File: src/rtl/div_share_arbiter.sv
// Round-robin arbiter that time-shares one external Q4.12 divider among NUM_REQ requesters.
// Handles divide-by-zero locally and returns an error response if the divider never completes.
module div_share_arbiter #(
  parameter int WIDTH       = 16,
  parameter int NUM_REQ     = 4,
  parameter int TIMEOUT_CYC = 64
) (
  input  logic                       clk,
  input  logic                       reset,
  input  logic [NUM_REQ-1:0]         req_valid,
  input  logic [NUM_REQ*WIDTH-1:0]   req_num,
  input  logic [NUM_REQ*WIDTH-1:0]   req_den,
  output logic [NUM_REQ-1:0]         req_ready,
  output logic [NUM_REQ-1:0]         rsp_valid,
  output logic [WIDTH-1:0]           rsp_quotient,
  output logic                       rsp_dz,
  output logic                       rsp_err,
  output logic                       div_start,
  output logic [WIDTH-1:0]           div_numerator,
  output logic [WIDTH-1:0]           div_denominator,
  input  logic [WIDTH-1:0]           div_quotient,
  input  logic                       div_done
);

  localparam int GW = (NUM_REQ > 1) ? $clog2(NUM_REQ) : 1;
  localparam int CW = $clog2(TIMEOUT_CYC + 1);
  localparam logic [CW-1:0]      CNT_LAST = CW'(TIMEOUT_CYC - 1);
  localparam logic [NUM_REQ-1:0] ONE      = {{(NUM_REQ-1){1'b0}}, 1'b1};

  typedef enum logic [1:0] {IDLE, BUSY, RELEASE, RESP} state_t;

  state_t               state_q, state_d;
  logic [GW-1:0]        last_grant_q, last_grant_d;
  logic [GW-1:0]        grant_q, grant_d;
  logic [CW-1:0]        cnt_q, cnt_d;
  logic                 div_start_q, div_start_d;
  logic [WIDTH-1:0]     num_q, num_d;
  logic [WIDTH-1:0]     den_q, den_d;
  logic [WIDTH-1:0]     res_q, res_d;
  logic                 res_err_q, res_err_d;
  logic [NUM_REQ-1:0]   rsp_valid_q, rsp_valid_d;
  logic [WIDTH-1:0]     rsp_quotient_q, rsp_quotient_d;
  logic                 rsp_dz_q, rsp_dz_d;
  logic                 rsp_err_q, rsp_err_d;

  logic [WIDTH-1:0]     num_arr [NUM_REQ];
  logic [WIDTH-1:0]     den_arr [NUM_REQ];
  logic [GW-1:0]        sel;
  logic [GW-1:0]        idx;
  logic                 sel_any;
  logic                 accept;

  for (genvar gi = 0; gi < NUM_REQ; gi++) begin : g_unpack
    assign num_arr[gi] = req_num[gi*WIDTH +: WIDTH];
    assign den_arr[gi] = req_den[gi*WIDTH +: WIDTH];
  end

  // Scan from farthest to nearest so the nearest valid requester after last_grant wins.
  always_comb begin
    sel     = last_grant_q;
    idx     = last_grant_q;
    sel_any = 1'b0;
    for (int k = NUM_REQ; k >= 1; k--) begin
      idx = GW'((int'(last_grant_q) + k) % NUM_REQ);
      if (req_valid[idx]) begin
        sel     = idx;
        sel_any = 1'b1;
      end
    end
  end

  assign req_ready = (reset && state_q == IDLE && sel_any) ? (ONE << sel) : '0;
  assign accept    = |(req_valid & req_ready);

  always_comb begin
    state_d        = state_q;
    last_grant_d   = last_grant_q;
    grant_d        = grant_q;
    cnt_d          = cnt_q;
    div_start_d    = div_start_q;
    num_d          = num_q;
    den_d          = den_q;
    res_d          = res_q;
    res_err_d      = res_err_q;
    rsp_valid_d    = '0;
    rsp_quotient_d = rsp_quotient_q;
    rsp_dz_d       = rsp_dz_q;
    rsp_err_d      = rsp_err_q;
    case (state_q)
      IDLE: begin
        if (accept) begin
          grant_d = sel;
          num_d   = num_arr[sel];
          den_d   = den_arr[sel];
          if (den_arr[sel] == '0) begin
            state_d        = RESP;
            rsp_valid_d    = ONE << sel;
            rsp_quotient_d = '0;
            rsp_dz_d       = 1'b1;
            rsp_err_d      = 1'b0;
          end else begin
            state_d     = BUSY;
            div_start_d = 1'b1;
            cnt_d       = '0;
          end
        end
      end
      BUSY: begin
        // div_done is checked first so it wins over a coincident timeout.
        if (div_done) begin
          res_d       = div_quotient;
          res_err_d   = 1'b0;
          div_start_d = 1'b0;
          state_d     = RELEASE;
        end else if (cnt_q == CNT_LAST) begin
          res_d       = '0;
          res_err_d   = 1'b1;
          div_start_d = 1'b0;
          state_d     = RELEASE;
        end else begin
          cnt_d = cnt_q + CW'(1);
        end
      end
      RELEASE: begin
        if (!div_done) begin
          state_d        = RESP;
          rsp_valid_d    = ONE << grant_q;
          rsp_quotient_d = res_q;
          rsp_dz_d       = 1'b0;
          rsp_err_d      = res_err_q;
        end
      end
      RESP: begin
        last_grant_d = grant_q;
        state_d      = IDLE;
      end
      default: state_d = IDLE;
    endcase
  end

  always_ff @(posedge clk or negedge reset) begin
    if (!reset) begin
      state_q        <= IDLE;
      last_grant_q   <= GW'(NUM_REQ - 1);
      grant_q        <= '0;
      cnt_q          <= '0;
      div_start_q    <= 1'b0;
      num_q          <= '0;
      den_q          <= '0;
      res_q          <= '0;
      res_err_q      <= 1'b0;
      rsp_valid_q    <= '0;
      rsp_quotient_q <= '0;
      rsp_dz_q       <= 1'b0;
      rsp_err_q      <= 1'b0;
    end else begin
      state_q        <= state_d;
      last_grant_q   <= last_grant_d;
      grant_q        <= grant_d;
      cnt_q          <= cnt_d;
      div_start_q    <= div_start_d;
      num_q          <= num_d;
      den_q          <= den_d;
      res_q          <= res_d;
      res_err_q      <= res_err_d;
      rsp_valid_q    <= rsp_valid_d;
      rsp_quotient_q <= rsp_quotient_d;
      rsp_dz_q       <= rsp_dz_d;
      rsp_err_q      <= rsp_err_d;
    end
  end

  assign rsp_valid       = rsp_valid_q;
  assign rsp_quotient    = rsp_quotient_q;
  assign rsp_dz          = rsp_dz_q;
  assign rsp_err         = rsp_err_q;
  assign div_start       = div_start_q;
  assign div_numerator   = num_q;
  assign div_denominator = den_q;

endmodule

File: config.mk
export PLATFORM = asap7
export DESIGN_NAME = div_share_arbiter
export DESIGN_NICKNAME = d
export VERILOG_FILES = /design/src/rtl/div_share_arbiter.sv
export SDC_FILE = /design/constraint.sdc
export NUM_CORES = 1
export LEC_CHECK = 0
export BUFFER_PORTS_ARGS = -buffer_cell BUFx4_ASAP7_75t_R
export CORE_ASPECT_RATIO = 0.75
export CORE_UTILIZATION = 45
export CORNER = TC
export CTS_CLUSTER_SIZE = 40
export DETAILED_ROUTE_END_ITERATION = 8
export MAX_ROUTING_LAYER = M5
export PLACE_DENSITY = 0.75
export SYNTH_ARGS = -nofsm -noshare
export SYNTH_HDL_FRONTEND = slang
export SYNTH_SLANG_ARGS = --single-unit
File: constraint.sdc
# times in ps, capacitances in fF
create_clock -name clk -period 370 [get_ports clk]
set_input_delay 37 -clock clk [delete_from_list [all_inputs] [get_ports clk]]
set_output_delay 37 -clock clk [all_outputs]
set_load 2 [all_outputs]
## Yosys cells after proc, flatten, opt, wreduce, memory -nomap -nowiden

Cells that the tools add are included.

- Register bits after elaboration: 85
- Latch bits: 0
- RAM bits: 0
- ROM bits: 0
- Input port bits: 151
- Word-level logic and storage cells: 111
- Memories kept: 0

- Add/subtract/negate cells: 5
- $mul: 0
- Div/mod/pow operators: 0
- Magnitude comparators: 5
- Equality and inequality tests: 11
- Shifts and indexed selects: 2
- Mux-type cells: 59
- Bitwise operators: 2
- Reduce and logical (&&, ||, !) cells: 14

Operators with widths:

| kind | number |
|---|---|
| 16-bit 2-to-1 mux | 9 |
| 16-bit binary-select mux with 2-bit select | 2 |
| 16-bit one-hot mux with 2 select lines | 1 |
| 7-bit 2-to-1 mux | 4 |
| 1-bit 2-to-1 mux | 20 |
| 2-bit 2-to-1 mux | 9 |
| 16-bit logical NOT | 1 |
| 4-bit 2-to-1 mux | 4 |
| 7-bit one-hot mux with 2 select lines | 1 |
| 2-bit by 3-bit < comparator with 1-bit output, second input constant | 4 |
| 2-bit != test, second input constant | 5 |
| 1-bit binary-select mux with 2-bit select | 4 |
| 2-bit one-hot mux with 4 select lines | 1 |
| 4-bit one-hot mux with 2 select lines | 1 |
| 4-bit AND reduction | 2 |
| 1-bit by 2-bit left shift with 4-bit output, first input constant | 2 |
| 7-bit by 1-bit adder with 7-bit output, second input constant | 1 |
| 7-bit by 6-bit equality test with 1-bit output, second input constant | 1 |
| 1-bit one-hot mux with 2 select lines | 3 |
| 2-bit nonzero test | 3 |
| 5-bit AND reduction | 1 |
| 2-bit by 1-bit adder with 2-bit output, second input constant | 2 |
| 2-bit adder, second input constant | 2 |
| 4-bit bitwise AND | 1 |
| other kinds (11) | 14 |

## Depth between registers and ports, before layout

Gate-level depths: netlist of the first run.

- Depth after elaboration: 15
- Mapped depth: 13
- Mapped depth without buffers: 8

## Worst setup path before layout of the first run

OpenSTA, ideal clock, no wires.

- Path kind: reg-to-reg
- From: register last_grant_q[0]
- To: register cnt_q[1]
- Setup time: 21.7 ps
- Arrival time: 356.2 ps
- Path slack: -7.9 ps
- Stages on the path, launching flop included: 12
- Buffers on the path: 3
- Clock period less this slack: 377.9 ps
- Path through: DFFASRHQNx1 NAND2x1 AO21x1 BUFx3 NAND2x1 BUFx2 AO221x1 AOI22x1 AND4x1 BUFx3 AO21x1 AO32x1

- Longest elaborated chain between the ends: 14
- Elaborated cells between the ends (all ways): 33
- Classes of those cells: 4 x add/sub; 2 x eq/ne; 1 x shift; 20 x mux; 2 x bitwise; 4 x reduce/logical

RTL lines:

| item | RTL line | source |
|---|---|---|
| start: declaration | 33 | `logic [GW-1:0] last_grant_q, last_grant_d;` |
| start signal: assignment | 144 | `last_grant_q <= GW'(NUM_REQ - 1);` |
| start signal: assignment | 158 | `last_grant_q <= last_grant_d;` |
| 2-bit by 1-bit adder with 2-bit output | 64 | `idx = GW'((int'(last_grant_q) + k) % NUM_REQ);` |
| 1-bit binary-select mux with 2-bit select | 65 | `if (req_valid[idx]) begin` |
| 1-bit 2-to-1 mux (not written as such) | 65 |  |
| 2-bit 2-to-1 mux (4 in a row) | 65 |  |
| 2-bit NOT with 3-bit output (not written as such) | 95 | `if (den_arr[sel] == '0) begin` |
| 16-bit binary-select mux with 2-bit select | 95 |  |
| 16-bit 2-to-1 mux (not written as such) (2 in a row) | 95 |  |
| 16-bit logical NOT | 95 |  |
| 2-bit != test (no source line) | n/a |  |
| 5-bit AND reduction (no source line) * | n/a |  |
| end signal: assignment | 160 | `cnt_q <= cnt_d;` |
| end: declaration | 35 | `logic [CW-1:0] cnt_q, cnt_d;` |

Mark *: on every way between the ends. The rest lies on a longest branch, timed or not. The select of a mux whose other input is x is not followed.
A chain may end at the register's enable or synchronous reset.

## Worst setup path after layout of the first run

- From: register last_grant_q[1]
- To: register cnt_q[1]

The elaborated chain is that of the path after synthesis.

==> summary.md, run 1 <==
| Metric | Value |
|---|---|
| Crit Path Category | `reg -> reg` |
| Tmin final | `around 400 ps` |
| Synthesis-stage register bit count | `85` |
| GR Overflow Total | `0` |
| Max-slew violation count | `0` |
| Iteration-0 DRC Markers | `slightly below 200` |
| Total power | `around 1.9 mW` |
| Hold Violations, Final | `0` |
| Chip height | `13.5 um` |
| Slew headroom | `between 50% and 60%` |
| Synth Cell Area | `about 80 sq um` |
| First-pass GRT wire length | `between 3000 and 4000 um` |
| Area delta synth->final | `42.0%` |
| Share of cells above drive strength 1 | `between 40% and 50%` |
| Unrepaired setup endpoints after global routing | `yes` |
| Worst-margin pin slew | `~160 ps` |
| Most common cell after layout, fill and taps aside | `BUFx4` |
| Ys flop type | `DFFASRHQNx1` |
| VDD IR max | `7840 uV` |
| Final Routed Wirelength | `2250 um` |
| Cell mode on critical path | `BUFx6f` |
| Crit path arrival time | `roughly 450 ps` |
| Leak | `89.3 nW` |
| Reg-to-reg slack, setup | `-31 ps` |
| Final net count | `about 1.1k` |
| Final routed DRC violation total | `0` |
| Worst-path maximum fanout | `33` |
| CP peak stage delay | `between 70 and 80 ps` |
| Post-DP HPWL | `approximately 1700 um` |
| Max_cap viols | `0` |
| Reg2reg end | `cnt_q[1]$_DFFE_PN0P_` |
| Setup slack after layout | `-30.9 ps` |
| R2R cell count | `10` |
| Failing checks | `setup timing` |
| H-tree levels | `3` |
| M2 wire length | `about 770 um` |
| Core area | `approximately 170 sq um` |
| Clock Skew | `roughly 5 ps` |
| Fin crit share | `108%` |
| # diodes | `0` |
| F_max | `~2500 MHz` |
| DR WL M4 | `353 um` |
| Reg-to-Reg Start | `last_grant_q[1]$_DFFE_PN1P_` |
| CTS Buffer Depth | `2` |
| GPL Wtd Cong | `0.649` |
| Crit-path slowest cell | `DFFASRHQNx1` |
| Post-DRT Antenna Nets | `0` |
| Port Buffers | `~210` |
| Total GRT Usage | `between 10 and 15%` |
| Die W | `~17 um` |
| Crit end category | `flip-flop` |
| Final setup fails | `35` |
| Clock-pin slew on the worst setup and hold paths | `28 ps` |
| DR WL M3 | `1040 um` |
| Vias in the first global route | `6929` |
| Top delay family on crit path | `simple AND/OR/NAND/NOR gates` |
| Most frequent cells in the layout | `220 x BUFx4, 89 x INVx1, 85 x AND3x1, 85 x DFFASRHQNx1, 85 x TIEHIx1` |
| Syn. warnings | `1` |
| Pre-CTS setup slack | `-24.6 ps` |
| Routed via count | `approximately 7.4k` |
| CTS tree | `built` |
| Status | `complete, but fails checks` |
| Largest net degree at the start of global routing | `a little under 90` |
| CTS Root Buffer Type | `BUFx4` |
| Drt first pass iters | `4` |
| Pwr dens | `16500 nW/um^2` |
| Crit path launch type | `flip-flop` |
| Worst-Skew Late Latency | `67 ps` |
| Mapped Avg Cell Area | `between 0.1 and 0.15 sq um` |
| Ys async rst share | `100%` |
| Hold Path Class | `in -> async` |
| Die Area | `approximately 230 sq um` |
| Critical Path, Cell by Cell | `INVx3 > AO221x1 > BUFx6f > AND3x1 > OR4x1 > AOI22x1 > AND5x2 > BUFx6f > AO21x2 > AO32x1` |
| # rows | `42` |
| Num ports | `210` |
| WP buf/inv | `3` |
| Initial Util | `a little under half` |
| Cells after Synth | `just over 600` |
| Num CTS Buffers | `9` |
| CTS sink cnt | `85` |
| WL/cell | `2.20 um` |
| Via density | `~7.2` |
| Sequential area share after synthesis | `around two fifths` |
| Worst EP required | `about 420 ps` |
| Synth unique cells | `36` |
[worst max path at each step]
stage	startpoint	slack, ps	cells past startpoint	end
floorplan	last_grant_q[1]$_DFFE_PN1P_	0.01	11	cnt_q[1]$_DFFE_PN0P_
global placement	last_grant_q[1]$_DFFE_PN1P_	-15	9	cnt_q[3]$_DFFE_PN0P_
detailed placement	last_grant_q[1]$_DFFE_PN1P_	-25	9	cnt_q[4]$_DFFE_PN0P_
CTS	last_grant_q[0]$_DFFE_PN1P_	-23	10	cnt_q[2]$_DFFE_PN0P_
global route	last_grant_q[0]$_DFFE_PN1P_	-36	11	cnt_q[3]$_DFFE_PN0P_
finish	last_grant_q[1]$_DFFE_PN1P_	-31	10	cnt_q[1]$_DFFE_PN0P_
[synthesized netlist by cell type, drive strengths merged (2+ instances only)]
master     count  area share [%]
AND2          39             4.3
AND3          85             9.3
AND4           2            0.26
AND5           2            0.51
AO21          80             8.9
AO221         33             6.0
AO31           2            0.59
AO32          22             3.2
AOI21          7             1.0
AOI22          8             1.5
BUF           52             5.5
DFFASRHQN     85              40
INV           90             5.0
NAND2         13             1.5
NOR2           5            0.55
OA21          21             2.7
OA211          6            0.88
OAI21          5            0.73
OAI22         17             3.1
OR2            3            0.33
OR3            7            0.77
OR4           15             1.9
[flip-flops by register name, indices dropped and copies added, names as in the netlist, 2 cells and up]
register / count
rsp_quotient: 16
grant_q: 2
cnt_q: 7
res_q: 16
rsp_valid: 4
div_numerator: 16
last_grant_q: 2
state_q: 2
div_denominator: 16
[through the flow]
| stage | instance area [sq um] | hold slack (ps) | setup TNS, ps | std cells | utilization [%] |
|---|---|---|---|---|---|
| 6_report | 113 | 7.99 | -860 | 1024 | 65.1 |
| 3_3_place_gp | 106 | 62.4 | -197 | 966 | 61.2 |
| 3_5_place_dp | 106 | 63.9 | -423 | 966 | 61.2 |
| 2_1_floorplan | 83.6 | 10.3 | 0 | 689 | - |
| 4_1_cts | 112 | 10.9 | -630 | 1011 | 64.3 |
| 5_1_grt | 113 | 7.30 | -1030 | 1024 | 65.1 |
[report_power, final]
part / leakage [nW] / switching, mW / internal, mW / total (mW)
registers: 14.5 / 0.0823 / 0.438 / 0.520
logic: 72.7 / 0.552 / 0.620 / 1.17
clock network: 2.14 / 0.106 / 0.0656 / 0.171
[final cells by class]
cell class,instances,area [sq um]
well taps,84,2.45
clock buffers,10,1.12
flip-flops and latches,85,32.2
clock inverters,6,1.24
fillers,887,60.7
inverters,90,3.97
tie cells,85,3.72
multi-input cells,379,39.6
repair buffers,285,28.9
[timing repair]
item	in CTS	in global routing
setup endpoints to repair	35	35
hold buffers	17	0
pin swaps	7	2
hold endpoints to repair	17	0
setup buffers	10	10
resized for setup	15	3
cloned	2	3
[per-layer routing]
layer | GRT usage [%] | vias to the layer above | part of all wire [%]
M6 | - | 0 | 0
M3 | 21.2 | 646 | 46
M7 | - | - | 0
M4 | 6.60 | 123 | 16
M2 | 24.6 | 3868 | 34
M1 | - | 2741 | -
M5 | 3.38 | 0 | 4.3
[logic make-up after synthesis]
group	count (synthesis)	share of synthesized area (%)
compound gates	205	29.5
simple gates	172	19.6
flops	85	40.4
buf+inv	142	10.5
other cells	1	0.0549
Power figures use the tool's default switching activity.
==> inputs of run 2 (changes only) <==
--- a/config.mk
+++ b/config.mk
@@ -7,12 +7,12 @@
 export LEC_CHECK = 0
 export BUFFER_PORTS_ARGS = -buffer_cell BUFx4_ASAP7_75t_R
 export CORE_ASPECT_RATIO = 0.75
-export CORE_UTILIZATION = 45
+export CORE_UTILIZATION = 47
 export CORNER = TC
 export CTS_CLUSTER_SIZE = 40
 export DETAILED_ROUTE_END_ITERATION = 8
 export MAX_ROUTING_LAYER = M5
-export PLACE_DENSITY = 0.75
+export PLACE_DENSITY = 0.77
 export SYNTH_ARGS = -nofsm -noshare
 export SYNTH_HDL_FRONTEND = slang
 export SYNTH_SLANG_ARGS = --single-unit
==> run 2 against run 1 <==
The run still ends with setup timing unresolved. Final cell count rose by 1.8%. Core utilization rose by 4.6 points. Non-clock buffer count rose by 19. Critical path depth did not move. Sequential share of layout area fell by 0.66 points. Clock skew rose by 0.25 ps.
==> summary.md, run 2 (synthesized netlist as in run 1, its figures left out) <==
| Metric | Value |
|---|---|
| Vias in the first global route | `7329 (+5.8%)` |
| Critical Path, Cell by Cell | `BUFx3 > AO21x2 > BUFx6f > AND3x1 > AO221x1 > AOI22x1 > AND4x1 > BUFx6f > AO21x2 > AO32x1` |
| Hold Violations, Final | `0 (unchanged)` |
| Area delta synth->final | `45.4%` |
| Num ports | `210 (unchanged)` |
| Leak | `94.7 nW (+6.0%)` |
| WHS | `11.1 ps (+3.14 ps)` |
| Port Buffers | `209 (unchanged)` |
| Post-DRT Antenna Nets | `0 (unchanged)` |
| Crit-path slowest cell | `DFFASRHQNx1` |
| # rows | `41 (-2.4%)` |
| # diodes | `0 (unchanged)` |
| Share of cells above drive strength 1 | `43.0% (+1.6 points)` |
| Clock-pin slew on the worst setup and hold paths | `32 ps (+4 ps)` |
| Global routing M4 resource utilization | `6.61% (about the same)` |
| Reg-to-Reg Start | `last_grant_q[1]$_DFFE_PN1P_` |
| Final Core Density | `69.8% (+4.6 points)` |
| CP peak stage delay | `74 ps (-2 ps)` |
| Failing checks | `setup timing` |
| R2R cell count | `10 (unchanged)` |
| Max-slew violation count | `0 (unchanged)` |
| F_max | `2580 MHz (+3.4%)` |
| Clock Skew | `5.24 ps (+0.255 ps)` |
| Setup slack after layout | `-17.7 ps (+13.2 ps)` |
| GPL Wtd Cong | `0.649 (about the same)` |
| Num CTS Buffers | `9 (unchanged)` |
| CTS Root Buffer Type | `BUFx4` |
| Drt first pass iters | `4 (unchanged)` |
| Most common cell after layout, fill and taps aside | `BUFx4` |
| Die W | `17.0 um (-1.9%)` |
| Fin crit share | `105% (-3.6 points)` |
| H-tree levels | `3 (unchanged)` |
| Worst EP required | `421 ps (+2 ps)` |
| GR Overflow Total | `0 (unchanged)` |
| Iteration-0 DRC Markers | `302 (+56%)` |
| Initial Util | `48.0% (+2.1 points)` |
| CTS tree | `built` |
| Final Routed Wirelength | `2430 um (+7.6%)` |
| Via density | `7.33 (+1.8%)` |
| Final routed DRC violation total | `0 (unchanged)` |
| Final setup fails | `34 (-2.9%)` |
| CTS Buffer Depth | `2 (unchanged)` |
| Crit Path Category | `reg -> reg` |
| WL/cell | `2.33 um (+5.8%)` |
| Pwr dens | `16700 nW/um^2 (+1.6%)` |
| Status | `complete, but fails checks` |
| Worst-Skew Late Latency | `68 ps (about the same)` |
| Most frequent cells in the layout | `216 x BUFx4, 89 x INVx1, 85 x AND3x1, 85 x DFFASRHQNx1, 85 x TIEHIx1` |
| Total GRT Usage | `17.0% (+2.3 points)` |
| First-pass GRT wire length | `3760 um (+9.7%)` |
| Crit path arrival time | `439 ps (-11 ps)` |
| Total Neg Setup Slack | `-387 ps (+473 ps)` |
| Final net count | `1106 (+1.8%)` |
| Crit path launch type | `flip-flop` |
| Max_cap viols | `0 (unchanged)` |
| Tmin final | `388 ps (-13.2 ps)` |
| Core area | `166 sq um (-4.4%)` |
| Global routing's busiest layer | `M2` |
| Worst-margin pin slew | `222 ps (+64.9 ps)` |
| M3 Use GR | `24.3% (+3.1 points)` |
| Largest net degree at the start of global routing | `67 (-23%)` |
| Worst-path maximum fanout | `20 (-39%)` |
| Unrepaired setup endpoints after global routing | `yes` |
| HP Start | `div_done` |
| Crit end category | `flip-flop` |
| Routed via count | `7640 (+3.6%)` |
| Post-DP HPWL | `1710 um (+2.5%)` |
| VDD IR max | `7230 uV (-7.7%)` |
| Chip height | `13.3 um (-1.8%)` |
| Setup crit start | `last_grant_q[1]$_DFFE_PN1P_` |
| Total power | `1.94 mW (+4.0%)` |
| M2 usage | `29.3% (+4.7 points)` |
| Hold path depth | `3` |
| CTS sink cnt | `85 (unchanged)` |
| Hold Path Class | `in -> reg` |
| Slew headroom | `30.7% (-20 points)` |
| Die Area | `226 sq um (-3.7%)` |
[run 2: area by class of cell]
cell class,instances,area [sq um]
fillers,782,50.3
multi-input cells,380,40.1
flip-flops and latches,85,32.2
repair buffers,304,31.4
inverters,90,3.97
tie cells,85,3.72
well taps,82,2.39
clock inverters,7,1.28
clock buffers,9,0.919
[run 2: timing repair]
action                     4_1_cts  5_1_grt
setup endpoints to repair       34       35
resized for setup               45        8
setup buffers                   26        2
hold buffers                    19        0
hold endpoints to repair        36        0
cloned                          12        1
pin swaps                       18       14
[run 2: layer usage]
metal  part of all wire [%]  routed length (um)  vias to the layer above
M7                        0                   0                        -
M6                        0                   0                        0
M5                      4.8                 117                        0
M4                       17                 408                      129
M3                       46                1120                      744
M2                       32                 776                     3983
M1                        -                   -                     2784
[run 2: power breakdown]
group / switching [mW] / internal (mW) / leakage [nW] / total (mW)
Clock: 0.118 / 0.0599 / 2.28 / 0.178
Sequential: 0.0798 / 0.438 / 14.5 / 0.517
Combinational: 0.580 / 0.662 / 77.9 / 1.24
Total: 0.778 / 1.16 / 94.7 / 1.94
[run 2: stage by stage]
| stage | instance area (sq um) | std cells | setup WS (ps) |
|---|---|---|---|
| after CTS | 115 | 1039 | -9.39 |
| after global placement | 107 | 966 | -9.71 |
| after detailed placement | 107 | 966 | -16.5 |
| after floorplan | 83.6 | 689 | 0.0111 |
| after global routing | 116 | 1042 | -22.1 |
| final | 116 | 1042 | -17.7 |
[run 2: path summary, 6_finish.rpt]
kind | to | slack (ps)
worst max-delay path | cnt_q[1]$_DFFE_PN0P_ | -18
worst min-delay path | res_err_q$_DFFE_PN0P_ | 11
worst max register to register | cnt_q[1]$_DFFE_PN0P_ | -18
worst min register to register | res_err_q$_DFFE_PN0P_ | 62
max in group asynchronous | last_grant_q[1]$_DFFE_PN1P_ | 253
min in group asynchronous | div_numerator[15]$_DFFE_PN0P_ | 18
[run 2: worst max-delay path: cells and delay by family, from the launching register on]
kind	cells	cell delay (ps)
compound gates	5	151
simple gates	2	58
buf+inv	3	82
flops	1	74
==> inputs of run 3 (changes only) <==
==> constraint.sdc (replaced) <==
# times in ps, capacitances in fF
create_clock -name clk -period 370 [get_ports clk]
set_input_delay 74 -clock clk [delete_from_list [all_inputs] [get_ports clk]]
set_output_delay 74 -clock clk [all_outputs]
set_load 2 [all_outputs]
==> run 3 against run 2 <==
Combinational power decreased by 5%. Worst hold slack gained 22 ps. Core utilization shrank 1.6 points. Sequential cell count unchanged. Final cell count is 2.5% lower. The run still ends with setup timing unresolved. Register-to-register slack lost 16 ps. Via count shrank 3.5%. Critical path type unchanged. Clock power decreased by 9.6%. Largest power group unchanged.
==> summary.md, run 3 (synthesized netlist as in run 1, its figures left out) <==
| Metric | Value |
|---|---|
| Status | `complete, but fails checks` |
| Failing checks | `setup timing` |
| Worst-path maximum fanout | `8 (-60%)` |
| H-tree levels | `3 (unchanged)` |
| Share of cells above drive strength 1 | `41.2% (-1.8 points)` |
| # diodes | `0 (unchanged)` |
| Final routed DRC violation total | `0 (unchanged)` |
| Total GRT Usage | `15.9% (-1.1 points)` |
| Die W | `17.0 um (unchanged)` |
| Worst EP required | `419 ps (-2 ps)` |
| Iteration-0 DRC Markers | `308 (+2.0%)` |
| Most common cell after layout, fill and taps aside | `BUFx4` |
| Most frequent cells in the layout | `214 x BUFx4, 89 x INVx1, 85 x DFFASRHQNx1, 85 x TIEHIx1, 84 x AND3x1` |
| Crit path arrival time | `452 ps (+13 ps)` |
| Final Cell Area | `113 sq um (-2.4%)` |
| M2 usage | `27.6% (-1.7 points)` |
| First-pass GRT wire length | `3580 um (-4.8%)` |
| Pre-CTS setup slack | `-45.2 ps (-28.7 ps)` |
| Final std cells w/o fill | `1016 (-2.5%)` |
| F_max | `2480 MHz (-3.9%)` |
| Crit path launch type | `flip-flop` |
| Num ports | `210 (unchanged)` |
| Slew headroom | `48.5% (+18 points)` |
| Crit Path Category | `reg -> reg` |
| VDD IR max | `7220 uV (-0.16%)` |
| Hold Path Class | `in -> reg` |
| Global routing's busiest layer | `M2` |
| Final setup fails | `35 (+2.9%)` |
| Pwr dens | `16400 nW/um^2 (-1.7%)` |
| Leak | `91.3 nW (-3.5%)` |
| Worst-margin pin slew | `165 ps (-56.7 ps)` |
| Setup slack after layout | `-33.3 ps (-15.6 ps)` |
| Final Routed Wirelength | `2270 um (-6.6%)` |
| Post-DRT Antenna Nets | `0 (unchanged)` |
| Routed via count | `7375 (-3.5%)` |
| Max-slew violation count | `0 (unchanged)` |
| Global routing M4 resource utilization | `6.75% (+0.14 points)` |
| Unrepaired setup endpoints after global routing | `yes` |
| Post-DP HPWL | `1690 um (-0.89%)` |
| Chip height | `13.3 um (unchanged)` |
| Fin crit share | `109% (+4.2 points)` |
| Hold Violations, Final | `0 (unchanged)` |
| Num CTS Buffers | `9 (unchanged)` |
| Dpl cells | `975 (+0.93%)` |
| WHS | `33.5 ps (+22.4 ps)` |
| GR Overflow Total | `0 (unchanged)` |
| Crit end category | `flip-flop` |
| Placed instance area | `108 sq um (+0.90%)` |
| GPL Wtd Cong | `0.702 (+8.2%)` |
| CTS Buffer Depth | `2 (unchanged)` |
| Clock Skew | `4.80 ps (-0.435 ps)` |
| Initial Util | `48.0% (unchanged)` |
| CTS Root Buffer Type | `BUFx4` |
| Via density | `7.26 (-1.0%)` |
| Die Area | `226 sq um (unchanged)` |
| WL/cell | `2.23 um (-4.2%)` |
| Clock-pin slew on the worst setup and hold paths | `29 ps (-3 ps)` |
| Worst-Skew Late Latency | `67 ps (-2 ps)` |
| Max_cap viols | `0 (unchanged)` |
| M3 Use GR | `22.9% (-1.4 points)` |
| Hold-fix buffers, CTS | `0 (-19)` |
| Core area | `166 sq um (unchanged)` |
| # rows | `41 (unchanged)` |
| Largest net degree at the start of global routing | `87 (+30%)` |
| Final net count | `1080 (-2.4%)` |
| Tmin final | `403 ps (+15.6 ps)` |
| Port Buffers | `209 (unchanged)` |
| Total power | `1.86 mW (-4.0%)` |
| CTS tree | `built` |
| Vias in the first global route | `7097 (-3.2%)` |
| CTS sink cnt | `85 (unchanged)` |
| Drt first pass iters | `4 (unchanged)` |
| Area delta synth->final | `41.9%` |
-- run 3: power breakdown --
group / switching (mW) / internal, mW
logic: 0.553 / 0.626
registers: 0.0813 / 0.438
clock network: 0.106 / 0.0557
total: 0.739 / 1.12
-- run 3: critical path: stages, from the launching register on --
cell and delay [ps]:
DFFASRHQNx1 76, BUFx6f 27, AO21x2 35, BUFx6f 25, BUFx6f 20, AND3x1 17, OR4x1 43, AOI22x1 19
AND5x2 57, BUFx6f 26, AO31x2 20, AO21x1 18
-- run 3: path summary, 6_finish.rpt --
path	from	to	slack [ps]	cells after the start
setup / recovery	last_grant_q[1]$_DFFE_PN1P_	state_q[1]$_DFFE_PN0P_	-33	11
hold / removal	div_quotient[14]	res_q[14]$_DFFE_PN0P_	33	2
setup reg to reg	last_grant_q[1]$_DFFE_PN1P_	state_q[1]$_DFFE_PN0P_	-33	11
hold reg to reg	res_err_q$_DFFE_PN0P_	res_err_q$_DFFE_PN0P_	64	1
max in group asynchronous	reset	last_grant_q[1]$_DFFE_PN1P_	252	2
min in group asynchronous	reset	div_denominator[7]$_DFFE_PN0P_	45	2
-- run 3: cell type report --
cell class / instances / area (sq um)
Multi-Input combinational cell: 380 / 40.1
Clock buffer: 9 / 0.919
Timing Repair Buffer: 278 / 29.0
Fill cell: 847 / 53.0
Inverter: 90 / 3.97
Tap cell: 82 / 2.39
Tie cell: 85 / 3.72
Sequential cell: 85 / 32.2
Clock inverter: 7 / 0.919
-- run 3: per-layer routing --
| metal | vias up | part of all wire [%] | routed length [um] |
|---|---|---|---|
| M7 | - | 0 | 0 |
| M6 | 0 | 0 | 0 |
| M5 | 0 | 4.2 | 95 |
| M4 | 134 | 16 | 364 |
| M3 | 689 | 46 | 1040 |
| M2 | 3822 | 34 | 766 |
| M1 | 2730 | - | - |
-- run 3: stage by stage --
| step | utilization (%) | TNS (ps) |
|---|---|---|
| 3_5_place_dp | 64.7 | -1187 |
| 2_1_floorplan | - | -6.11 |
| 4_1_cts | 67.9 | -805 |
| 5_1_grt | 68.1 | -1190 |
| 6_report | 68.1 | -976 |
| 3_3_place_gp | 64.7 | -1075 |
-- run 3: timing repair --
item,in CTS,in global routing
pin swaps,13,9
gates resized for setup,32,6
setup buffers,19,2
cloned,5,1
setup endpoints to repair,35,45
